===== src/rtl/pipe_elastic_buffer_pkg.sv =====
// Shared constants and sizing helpers for the pipeline stage buffers.
// Every stage buffer derives its default geometry and counter widths from here.
package pipe_elastic_buffer_pkg;

  localparam int unsigned DefaultWidth = 16;
  localparam int unsigned DefaultDepth = 2;

  // Occupancy must represent 0..depth inclusive, hence depth + 1 states.
  function automatic int unsigned cnt_width(input int unsigned depth);
    return unsigned'($clog2(depth + 1));
  endfunction

  function automatic int unsigned ptr_width(input int unsigned depth);
    return (depth > 1) ? unsigned'($clog2(depth)) : 1;
  endfunction

endpackage


===== src/rtl/pipe_elastic_buffer_ram.sv =====
// Storage array for pipe_elastic_buffer.
// It has one synchronous write port and one asynchronous read port, and its contents are not reset.
module buffer_ram
  import pipe_elastic_buffer_pkg::*;
#(
  parameter int unsigned WIDTH = DefaultWidth,
  parameter int unsigned DEPTH = DefaultDepth
) (
  input  logic                        clk,
  input  logic                        we,
  input  logic [ptr_width(DEPTH)-1:0] waddr,
  input  logic [WIDTH-1:0]            wdata,
  input  logic [ptr_width(DEPTH)-1:0] raddr,
  output logic [WIDTH-1:0]            rdata
);

  logic [WIDTH-1:0] mem [DEPTH];

  always_ff @(posedge clk) begin
    if (we) begin
      mem[waddr] <= wdata;
    end
  end

  assign rdata = mem[raddr];

endmodule


===== src/rtl/pipe_elastic_buffer.sv =====
// Elastic FIFO buffer between pipeline stages, with valid/ready on both sides.
// It has one cycle of latency and no bypass, and flush takes priority over push and pop.
module pipe_elastic_buffer
  import pipe_elastic_buffer_pkg::*;
#(
  parameter int unsigned WIDTH = DefaultWidth,
  parameter int unsigned DEPTH = DefaultDepth
) (
  input  logic                        clk,
  input  logic                        reset,
  input  logic                        flush,
  input  logic                        in_valid,
  input  logic [WIDTH-1:0]            in_data,
  output logic                        in_ready,
  output logic                        out_valid,
  output logic [WIDTH-1:0]            out_data,
  input  logic                        out_ready,
  output logic [cnt_width(DEPTH)-1:0] count
);

  localparam int unsigned CntW = cnt_width(DEPTH);
  localparam int unsigned PtrW = ptr_width(DEPTH);
  localparam logic [CntW-1:0] CntFull = CntW'(DEPTH);

  logic [PtrW-1:0]  wr_ptr_q, wr_ptr_d;
  logic [PtrW-1:0]  rd_ptr_q, rd_ptr_d;
  logic [CntW-1:0]  count_q, count_d;
  logic             push, pop, full, empty;
  logic [WIDTH-1:0] rd_data;

  assign full  = (count_q == CntFull);
  assign empty = (count_q == '0);

  // in_ready depends only on registered state and flush, so a pop cannot free a slot the same cycle.
  assign in_ready  = !full && !flush;
  assign out_valid = !empty;
  assign push      = in_valid && in_ready;
  assign pop       = out_valid && out_ready;

  always_comb begin
    wr_ptr_d = wr_ptr_q;
    rd_ptr_d = rd_ptr_q;
    count_d  = count_q;
    if (flush) begin
      wr_ptr_d = '0;
      rd_ptr_d = '0;
      count_d  = '0;
    end else begin
      // Power-of-two depth lets the pointers wrap naturally.
      if (push) wr_ptr_d = wr_ptr_q + PtrW'(1);
      if (pop)  rd_ptr_d = rd_ptr_q + PtrW'(1);
      case ({push, pop})
        2'b10:   count_d = count_q + CntW'(1);
        2'b01:   count_d = count_q - CntW'(1);
        default: count_d = count_q;
      endcase
    end
  end

  always_ff @(posedge clk or negedge reset) begin
    if (!reset) begin
      wr_ptr_q <= '0;
      rd_ptr_q <= '0;
      count_q  <= '0;
    end else begin
      wr_ptr_q <= wr_ptr_d;
      rd_ptr_q <= rd_ptr_d;
      count_q  <= count_d;
    end
  end

  buffer_ram #(
    .WIDTH (WIDTH),
    .DEPTH (DEPTH)
  ) u_ram (
    .clk   (clk),
    .we    (push),
    .waddr (wr_ptr_q),
    .wdata (in_data),
    .raddr (rd_ptr_q),
    .rdata (rd_data)
  );

  // Stale storage must never leak out while the buffer is empty.
  assign out_data = empty ? '0 : rd_data;
  assign count    = count_q;

endmodule

===== config.mk =====
export PLATFORM = ihp-sg13g2
export DESIGN_NAME = pipe_elastic_buffer
export DESIGN_NICKNAME = d
export VERILOG_FILES = /design/src/rtl/pipe_elastic_buffer_pkg.sv /design/src/rtl/pipe_elastic_buffer_ram.sv /design/src/rtl/pipe_elastic_buffer.sv
export SDC_FILE = /design/constraint.sdc
export NUM_CORES = 1
export LEC_CHECK = 0
export ABC_AREA = 1
export BUFFER_PORTS_ARGS = -buffer_cell sg13g2_buf_2
export CORE_MARGIN = 18
export CORE_UTILIZATION = 28
export CTS_CLUSTER_DIAMETER = 80
export CTS_CLUSTER_SIZE = 6
export DETAILED_ROUTE_END_ITERATION = 8
export REMOVE_ABC_BUFFERS = 1
export SYNTH_ARGS = -nofsm -noshare
export SYNTH_HDL_FRONTEND = slang
export SYNTH_HIERARCHICAL = 1
export SYNTH_SLANG_ARGS = --single-unit

===== constraint.sdc =====
create_clock -name clk -period 1.21 [get_ports clk]
set_input_delay 0.3025 -clock clk [delete_from_list [all_inputs] [get_ports clk]]
set_output_delay 0.3025 -clock clk [all_outputs]
set_load 0.02 [all_outputs]

# --- Word level (Yosys, flattened, before mapping) ---
# Memory sizes are Yosys's and may differ from the RTL's.
# Cells that the tools add are included.
word_totals:
  word_cells: 30
  memories: 1
  ram_bits: 32
  register_bits: 4
  out_inout_bits: 20
op_classes:
  muxes: 9
  n_reduce_logical: 10
  add_sub_neg: 4
  n_eq_ne: 3
mem_list:
  columns: ["name", "words", "word_bits", "rd", "rd_clocked_by_memory_dff", "wr", "line_no", "rtl"]
  rows:
  - ["u_ram.mem", 2, 16, 1, 0, 1, "pipe_elastic_buffer_ram.sv:17", "logic [WIDTH-1:0] mem [DEPTH];"]
op_table:
  columns: ["op", "n"]
  rows:
  - ["two-way mux 16 bit", 1]
  - ["two-way mux 1 bit", 6]
  - ["equality test 2 bit, second input constant", 2]
  - ["one-hot mux 2 bit (2 select lines)", 1]
  - ["nonzero test 2 bit", 2]
  - ["logical AND 1 bit", 3]
  - ["logical NOT 1 bit", 3]
  - ["nonzero test 3 bit", 1]
  - ["adder 1 bit, second input constant", 2]
  - ["adder 2 x 1 -> 2 bit, second input constant", 1]
  - ["equality test 2 x 1 -> 1 bit, second input constant", 1]
  - ["logical NOT 2 bit", 1]
  - ["two-way mux 2 bit", 1]
  - ["subtractor 2 x 1 -> 2 bit, second input constant", 1]

# --- Longest topological paths before layout ---
# Gate-level depths: netlist of run 1.
logic_depth:
  word_depth: 7
  mapped_depth: 9

# --- Cells and area by module ---
# Netlist of run 1, hierarchy kept.
modules_own_cells:
  columns: ["module", "n_inst", "cells_each", "seq_area_each_um2", "area_each_um2"]
  rows:
  - ["buffer_ram", 1, 193, 1567.6, 3075.4]
  - ["pipe_elastic_buffer", 1, 55, 196.0, 615.1]

# --- Worst setup path after synthesis of run 1 ---
# No wires, ideal clock.
synth_timing:
  kind: "flip-flop to flip-flop"
  start: "register count_q[0] (netlist: count[0])"
  end: "memory u_ram/mem[0][1] (netlist name)"
  period_less_slack_ns: 1.019
  slack_ns: 0.191
  stages_incl_launch_ff: 8
  setup_ns: 0.118
  t_arrival_ns: 0.901
  path_buffers: 2
  cell_sequence: "dfrbpq_1 nor2_1 nor3_1 buf_8 nand2_2 buf_8 nand2_2 nand2_2"
synth_via:
  elab_chain_len: 6
synth_lines:
  columns: ["item", "line_no", "rtl"]
  rows:
  - ["from (decl)", "pipe_elastic_buffer.sv:27", "logic [CntW-1:0] count_q, count_d;"]
  - ["from (signal assigned)", "pipe_elastic_buffer.sv:68", "count_q <= count_d;"]
  - ["equality test 2 bit", "pipe_elastic_buffer.sv:31", "assign full = (count_q == CntFull);"]
  - ["logical NOT 1 bit", "pipe_elastic_buffer.sv:35", "assign in_ready = !full && !flush;"]
  - ["logical AND 1 bit", "pipe_elastic_buffer.sv:35", null]
  - ["logical AND 1 bit", "pipe_elastic_buffer.sv:37", "assign push = in_valid && in_ready;"]
  - ["named net push", "pipe_elastic_buffer.sv:28", "logic push, pop, full, empty;"]
  - ["two-way mux 1 bit", "pipe_elastic_buffer_ram.sv:20", "if (we) begin"]
  - ["two-way mux 1 bit (not written as such)", "pipe_elastic_buffer_ram.sv:21", "mem[waddr] <= wdata;"]
  - ["to (decl)", "pipe_elastic_buffer_ram.sv:17", null]
# The timed path passes the listed nets, and every way through them passes these cells.

# --- Final worst setup path of run 1 ---
layout_timing:
  start: "register rd_ptr_q"
  end: "output out_data[14]"
layout_via:
  elab_chain_len: 2
layout_lines:
  columns: ["item", "line_no", "rtl"]
  rows:
  - ["from (decl)", "pipe_elastic_buffer.sv:26", "logic [PtrW-1:0] rd_ptr_q, rd_ptr_d;"]
  - ["from (signal assigned)", "pipe_elastic_buffer.sv:67", "rd_ptr_q <= rd_ptr_d;"]
  - ["memory read (2 x 16 bit)", null, null]
  - ["named net rd_data[14]", "pipe_elastic_buffer.sv:29", "logic [WIDTH-1:0] rd_data;"]
  - ["two-way mux 16 bit", "pipe_elastic_buffer.sv:85", "assign out_data = empty ? '0 : rd_data;"]
  - ["to (decl)", "pipe_elastic_buffer.sv:16", "output logic [WIDTH-1:0] out_data,"]
# The timed path passes the listed nets, and every way through them passes these cells.

==> flow_summary.ini, run 1 <==
[sta]
fmax_mhz = 819
worstMarginPinSlew_ns = 0.271
setup_viol = 5
hold_viol = 0
clock-skew-final_ns = 0.00479
drv_fanout = 0
min_period_ns = 1.22
finalCritPeriodShare = 1.01
slew_viol_final = 0
final.setup.worst_slack_ns = -0.0115
rsz0062_at_grt = yes
slew-limit-headroom = 0.892
fin_setup_tns_ns = -0.0308

[global_routing]
grt_pass1_vias = 1803
grt_max_degree = 9
antenna_found_initial = 0
track_usage = 0.0455
grt_pass1_wl_um = 11100
gr-total-overflow = 0

[power_and_ir_drop]
total_power_mw = 5.46
ir_drop_mv = 13.2
p_per_area_nw_per_um2 = 1090
leakage_nw = 525

[synthesis]
yosys_warnings = 4
syn_area_um2 = 3690
synth-seq-area-share = 0.478
syn-instance-count = 248
postSynthAreaPerCell_um2 = 14.9
ys_seq_elements = 36
synth.distinct_cells = 19

[setup_path]
critPathKind = reg -> out
critPathMaxFanout = 4
path_cells = buf_8, buf_8, o21ai_1, nor2b_2, buf_8
cp.required_ns = 0.91
crit_top_cell = buf_8
slowest_stage = dfrbpq_2
slowest_delay_ns = 0.20
arrival_ns = 0.92
endpoint_kind = primary output
critPathLaunchType = flop
critPathBufInv = 3
path_delay_family = buffers and inverters

[route]
drc = 0
drtIter0Drc = 42
ant_nets = 0
via_count = 1751
wl_per_cell_um = 20.0
routed_wl_um = 7200
viasPerCell = 4.86
drt_first_pass_iters = 4

[floorplan]
fp.dieH_um = 151
fp.dieArea_um2 = 22700
std_cell_rows = 30
ios = 41
tapCellCount = 0
core-area_um2 = 13000
die_w_um = 151
start_util = 0.285

[cts]
clock-sinks = 36
clkTransAtPathRegs_ns = 0.04
cts_hold_buf = 0
cts_buffers = 9
cts-root-buf = buf_4
clk_path_buf_depth = 2
htreeDepth = 3
cts_tree = built
worstSkewPairLatency_ns = 0.23

[final_layout]
synthToLayoutAreaGrowth_pct = 35.3
final_common_cell = nand2_2
mostFrequentLayoutCells = 58 x nand2_2, 38 x buf_2, 36 x nand2_1
fillCellCount = 855
fin_cells = 360
drive_above_1_share = 0.394
layout.nets = 379
num_antenna_cells = 0

[status]
violations = negative setup slack
status = finished with violations

[place]
io_buffers = 40
dp_cells = 332
dp_hpwl_um = 5530
pre_cts_ws_ns = 0.0649
place_congestion = 0.475

[flow_run]
max_cap_violations = 0

[min_path]
hold_class = in -> reg
report_power, final:
part           switching, mW  internal [mW]  total (mW)
combinational           1.08           1.20        2.28
sequential             0.259           2.36        2.61
clock                  0.288          0.282       0.570
total                   1.62           3.84        5.46
synthesized netlist by cell type:
| cell type | n | area (um2) |
|---|---|---|
| nand2_1 | 51 | 370 |
| nand2_2 | 43 | 468 |
| dfrbpq_1 | 36 | 1760 |
| nand3_1 | 34 | 308 |
| inv_1 | 24 | 131 |
| o21ai_1 | 18 | 163 |
| nor2b_1 | 17 | 154 |
| buf_2 | 8 | 72.6 |
| buf_8 | 3 | 70.8 |
| nor2_1 | 3 | 21.8 |
| a21oi_1 | 2 | 18.1 |
| buf_1 | 2 | 14.5 |
| a21oi_2 | 1 | 14.5 |
| buf_16 | 1 | 45.4 |
| inv_16 | 1 | 34.5 |
| nor2_2 | 1 | 10.9 |
| nor2b_2 | 1 | 12.7 |
| nor3_1 | 1 | 9.07 |
| tiehi | 1 | 7.26 |
cell type report:
class                      instances  area, um2  area share
clock buffer                       9        131      0.0262
clock inverter                     4       21.8     0.00436
sequential                        36       1770       0.354
timing repair buffer              82       1040       0.208
multi-input combinational        172       1630       0.328
tie                               32        232      0.0465
inverter                          25        167      0.0334
flip-flops by register name, summed over array words and instances (netlist names):
name,flops
u_ram/mem,32
count,2
rd_ptr_q,1
wr_ptr_q,1
repair_timing:
action	CTS	global route
gates cloned	0	0
setup buffers	5	10
setup endpoints to repair	16	17
pin swaps	6	8
resized for setup	27	24
worst paths after layout:
path,from,endpoint,slack (ns),cells after the start
worst max-delay path,rd_ptr_q,out_data[14],-0.01,5
worst min-delay path,in_data[1],u_ram/mem[1][1],0.26,3
min in group asynchronous,reset,count[0],0.27,1
worst min register to register,u_ram/mem[0][13],u_ram/mem[0][13],0.29,2
worst max register to register,count[1],u_ram/mem[0][8],0.11,9
max in group asynchronous,reset,wr_ptr_q,0.92,1
stage by stage:
stage	hold slack, ns	cell area [um2]	util
finish	0.256	4990	0.385
global route	0.231	4990	0.385
CTS	0.245	4750	0.367
detailed placement	0.278	4360	0.337
global placement	0.276	4360	0.337
floorplan	0.266	3710	-
cell families (layout without fill, tap and decap cells):
kind of cell | after synthesis | in the layout | share of synthesized area
buf+inv | 39 | 120 | 0.0998
compound gates | 21 | 21 | 0.0531
other cells | 1 | 32 | 0.00197
simple gates | 151 | 151 | 0.367
flops | 36 | 36 | 0.478
layer usage:
metal	up-vias	track usage	wire length [um]	part of all wire
Metal1	989	-	-	-
Metal2	746	0.116	3980	0.55
Metal3	16	0.0715	3160	0.44
Metal4	0	0	58	0.0081
Metal5	-	0	0	0
worst register-to-register path: stages (launching register included):
cell,delay (ns)
dfrbpq_2,0.20
buf_1,0.08
inv_1,0.03
nor2_1,0.04
nor3_1,0.13
buf_4,0.16
buf_8,0.09
buf_4,0.11
nand3_1,0.09
nand2_2,0.05
Power figures use the tool's default switching activity.
==> run 2: changes to the inputs <==
--- a/config.mk
+++ b/config.mk
@@ -5,7 +5,6 @@
 export SDC_FILE = /design/constraint.sdc
 export NUM_CORES = 1
 export LEC_CHECK = 0
-export ABC_AREA = 1
 export BUFFER_PORTS_ARGS = -buffer_cell sg13g2_buf_2
 export CORE_MARGIN = 18
 export CORE_UTILIZATION = 28
==> flow_summary.ini, run 2 <==
[global_routing]
antenna_found_initial = 0
grt_pass1_wl_um = 8210
grt_pass1_vias = 1250
track_usage = 0.0391
gr-total-overflow = 0
grt_max_degree = 9

[floorplan]
die_w_um = 143
std_cell_rows = 27
ios = 41
core-area_um2 = 10800
tapCellCount = 0
fp.dieH_um = 143
fp.dieArea_um2 = 20300
start_util = 0.294

[setup_path]
critPathBufInv = 2
critPathLaunchType = flop
endpoint_kind = primary output
slowest_stage = dfrbpq_2
critPathKind = reg -> out
arrival_ns = 0.89
cp.required_ns = 0.91
path_cells = buf_8, mux2_1, nor2b_1, buf_2
slowest_delay_ns = 0.22
path_delay_family = flip-flops
critPathMaxFanout = 8

[final_layout]
ff_latch_area_um2 = 1770
largest_reg_flops = 32
drive_above_1_share = 0.326
multi_input_area_um2 = 1290
fillCellCount = 689
num_antenna_cells = 0
final_common_cell = mux2_1
layout.nets = 246
mostFrequentLayoutCells = 42 x mux2_1, 38 x buf_2, 35 x dfrbpq_1
synthToLayoutAreaGrowth_pct = 28.2
top_register = u_ram/mem

[route]
drtIter0Drc = 43
via_count = 1091
wl_per_cell_um = 23.6
drc = 0
routed_wl_um = 5350
drt_first_pass_iters = 4
ant_nets = 0
viasPerCell = 4.81

[cts]
cts_buffers = 9
clock-sinks = 36
worstSkewPairLatency_ns = 0.22
htreeDepth = 3
clk_path_buf_depth = 2
cts-root-buf = buf_4
cts_tree = built
clkTransAtPathRegs_ns = 0.04

[sta]
fmax_mhz = 836
slew-limit-headroom = 0.947
setup_viol = 0
drv_fanout = 0
finalCritPeriodShare = 0.988
clock-skew-final_ns = 0.00189
worstMarginPinSlew_ns = 0.134
rsz0062_at_grt = yes
min_period_ns = 1.20
fin_setup_tns_ns = 0
hold_viol = 0
slew_viol_final = 0

[power_and_ir_drop]
ir_drop_mv = 3.44
total_power_mw = 3.18
p_per_area_nw_per_um2 = 780
leakage_nw = 445

[synthesis]
synth.distinct_cells = 21
ys_seq_elements = 36
syn_area_um2 = 3180
yosys_warnings = 4
netlist.area_leader.share = 0.554
yosys-top-cells-area = dfrbpq_1 55%, mux2_1 24%, nor2b_1 4.8%, mux2_2 4.4%, buf_8 3.7%
synth_common_cells = 42 x mux2_1, 36 x dfrbpq_1, 17 x nor2b_1
postSynthAreaPerCell_um2 = 23.9
synth-seq-area-share = 0.554
dominantRegCellSynth = dfrbpq_1
synth_top_area_cell = dfrbpq_1
synth_most_common_cell = mux2_1
syn-instance-count = 133

[min_path]
hold_class = in -> reg

[status]
status = completed

[flow_run]
max_cap_violations = 0

[place]
place_congestion = 0.471
dp_hpwl_um = 4310
io_buffers = 40
==> run 2: area by class of cell <==
cell class,count,share of cell area
Clock buffer,9,0.0320
Clock inverter,4,0.00534
Inverter,2,0.00267
Multi-Input combinational cell,88,0.317
Sequential cell,36,0.433
Tie cell,32,0.0569
Timing Repair Buffer,56,0.154
==> run 2: stage by stage <==
step	hold slack [ns]	instance area, um2	setup slack (ns)	utilization	instances
after floorplan	0.299	3280	-0.0165	-	158
after global placement	0.308	3830	0.0573	0.353	213
after detailed placement	0.310	3830	0.0481	0.353	213
after CTS	0.221	4020	-0.00853	0.371	227
after global routing	0.210	4080	-0.0555	0.377	227
final	0.228	4080	0.0144	0.377	227
==> run 2: repair_timing <==
action,CTS,global route
resized for setup,6,6
setup buffers,1,0
hold buffers,0,0
cloned,0,0
endpoints found under the setup margin,17,17
==> run 2: where the power goes <==
group	internal, mW	switching [mW]
combinational	0.402	0.195
sequential	1.95	0.0877
clock	0.282	0.269
==> run 2: kinds of logic after synthesis <==
| family | synth area share |
|---|---|
| buffers and inverters | 0.0433 |
| AO/OA/AOI/OAI | 0.0211 |
| other | 0.00228 |
| AND/OR/NAND/NOR | 0.0912 |
| XOR/XNOR | 0.00456 |
| multiplexers | 0.283 |
| flip-flops | 0.554 |
==> run 2: routing by layer <==
metal,vias up,GRT usage,wire length (um),share of wire
Metal5,-,0,0,0
Metal4,0,0,0,0
Metal3,0,0.0650,2390,0.45
Metal2,447,0.0945,2960,0.55
Metal1,644,-,-,-
==> run 2: final timing paths <==
path / cells past startpoint / end / slack [ns] / from
worst max-delay path: 4 / out_data[6] / 0.01 / rd_ptr_q
worst min-delay path: 2 / wr_ptr_q / 0.23 / flush
worst max register to register: 5 / u_ram/mem[0][7] / 0.18 / count[1]
worst min register to register: 1 / u_ram/mem[1][8] / 0.32 / u_ram/mem[1][8]
max in group asynchronous: 1 / count[1] / 0.91 / reset
min in group asynchronous: 1 / rd_ptr_q / 0.28 / reset
==> run 3: changes to the inputs <==
==> constraint.sdc (replaced) <==
create_clock -name clk -period 1.2 [get_ports clk]
set_input_delay 0.3 -clock clk [delete_from_list [all_inputs] [get_ports clk]]
set_output_delay 0.3 -clock clk [all_outputs]
set_load 0.02 [all_outputs]
==> flow_summary.ini, run 3 (same netlist as run 2, synthesis figures left out) <==
[status]
status = completed

[setup_path]
critPathKind = reg -> out
slowest_stage = dfrbpq_2
critPathLaunchType = flop
critPathMaxFanout = 8
path_cells = buf_8, mux2_1, nor2b_2, buf_8
crit_top_cell = buf_8
slowest_delay_ns = 0.23
path_delay_family = flip-flops
critPathBufInv = 2
endpoint_kind = primary output
arrival_ns = 0.89
cp.required_ns = 0.90

[place]
place_congestion = 0.472
io_buffers = 40
dp_cells = 213
dp_hpwl_um = 4310

[cts]
cts_hold_buf = 0
cts_buffers = 9
htreeDepth = 3
clkTransAtPathRegs_ns = 0.04
worstSkewPairLatency_ns = 0.23
clk_path_buf_depth = 2
cts_tree = built
clock-sinks = 36
cts-root-buf = buf_4

[route]
drt_first_pass_iters = 2
metal3WireLength_um = 2440
ant_nets = 0
drc = 0
drtIter0Drc = 35
wl_per_cell_um = 23.9
routed_wl_um = 5480
wl_metal4_um = 0
viasPerCell = 4.75
wirelength_metal2_um = 3040
via_count = 1087

[power_and_ir_drop]
p_per_area_nw_per_um2 = 783
p_seq_frac = 0.633
p_int_mw = 2.67
p_clk_frac = 0.175
pwr-share-comb = 0.192
swShare = 0.177
power.switching_mw = 0.574
leakage_nw = 445
ir_drop_mv = 6.06

[final_layout]
layout.nets = 248
largest_reg_flops = 32
mostFrequentLayoutCells = 42 x mux2_1, 35 x buf_2, 34 x dfrbpq_1
ff_latch_area_um2 = 1770
fillCellCount = 672
fin_cells = 229
multi_input_area_um2 = 1300
fin_util = 0.383
num_antenna_cells = 0
final_common_cell = mux2_1
synthToLayoutAreaGrowth_pct = 30.2
top_register = u_ram/mem
drive_above_1_share = 0.336

[sta]
worstMarginPinSlew_ns = 0.144
min_period_ns = 1.19
rsz0062_at_grt = yes
hold_viol = 0
slew-limit-headroom = 0.942
drv_fanout = 0
clock-skew-final_ns = 0.00492
fmax_mhz = 843
finalCritPeriodShare = 0.988
setup_viol = 0
slew_viol_final = 0

[floorplan]
start_util = 0.294
ios = 41
std_cell_rows = 27
die_w_um = 143
core-area_um2 = 10800
fp.dieArea_um2 = 20300
fp.dieH_um = 143
tapCellCount = 0

[min_path]
hold_class = in -> reg

[global_routing]
grt_pass1_wl_um = 8320
gr-total-overflow = 0
antenna_found_initial = 0
grt_pass1_vias = 1229
track_usage = 0.0402
grt_max_degree = 9

[flow_run]
max_cap_violations = 0
==> run 3: power groups by stage <==
stage	Combinational (mW)	Clock (mW)	Sequential, mW
finish	0.622	0.569	2.05
CTS	0.595	0.595	2.06
detailed placement	0.561	0	2.07
floorplan	0.393	0	2.05
global placement	0.555	0	2.07
global route	0.674	0.644	2.08
==> run 3: layout make-up <==
cell class | instances | area share
Sequential cell | 36 | 0.427
Multi-Input combinational cell | 88 | 0.313
Timing Repair Buffer | 58 | 0.165
Tie cell | 32 | 0.0561
Clock buffer | 9 | 0.0315
Clock inverter | 4 | 0.00526
Inverter | 2 | 0.00263
==> run 3: worst paths after layout <==
kind,cells past startpoint,to,start,slack [ns]
max reg2reg,6,u_ram/mem[1][2],count[1],0.16
max,4,out_data[1],rd_ptr_q,0.01
min reg2reg,1,u_ram/mem[0][14],u_ram/mem[0][14],0.32
max in group asynchronous,1,count[1],reset,0.91
min,2,wr_ptr_q,flush,0.23
min in group asynchronous,1,count[0],reset,0.27
==> run 3: stage by stage <==
step                      hold WS, ns  setup WS, ns  area, um2  setup TNS (ns)  power [mW]
final                           0.227        0.0139       4140               0        3.24
after floorplan                 0.299       -0.0265       3280          -0.424        2.44
after global routing            0.210       -0.0613       4140          -0.809        3.40
after global placement          0.308        0.0471       3830               0        2.62
after detailed placement        0.310        0.0473       3830               0        2.64
after CTS                       0.214       -0.0158       4050          -0.115        3.25
==> run 3: metal layers <==
| layer | up-vias | part of all wire | track usage |
|---|---|---|---|
| Metal5 | - | 0 | 0 |
| Metal4 | 0 | 0 | 0 |
| Metal3 | 0 | 0.45 | 0.0670 |
| Metal2 | 437 | 0.55 | 0.0973 |
| Metal1 | 650 | - | - |
==> run 3: what timing repair did <==
item                                    in CTS  in global routing
resized for setup                            9                 10
setup buffers                                1                  2
endpoints found under the setup margin      17                 17
pin swaps                                    0                  1
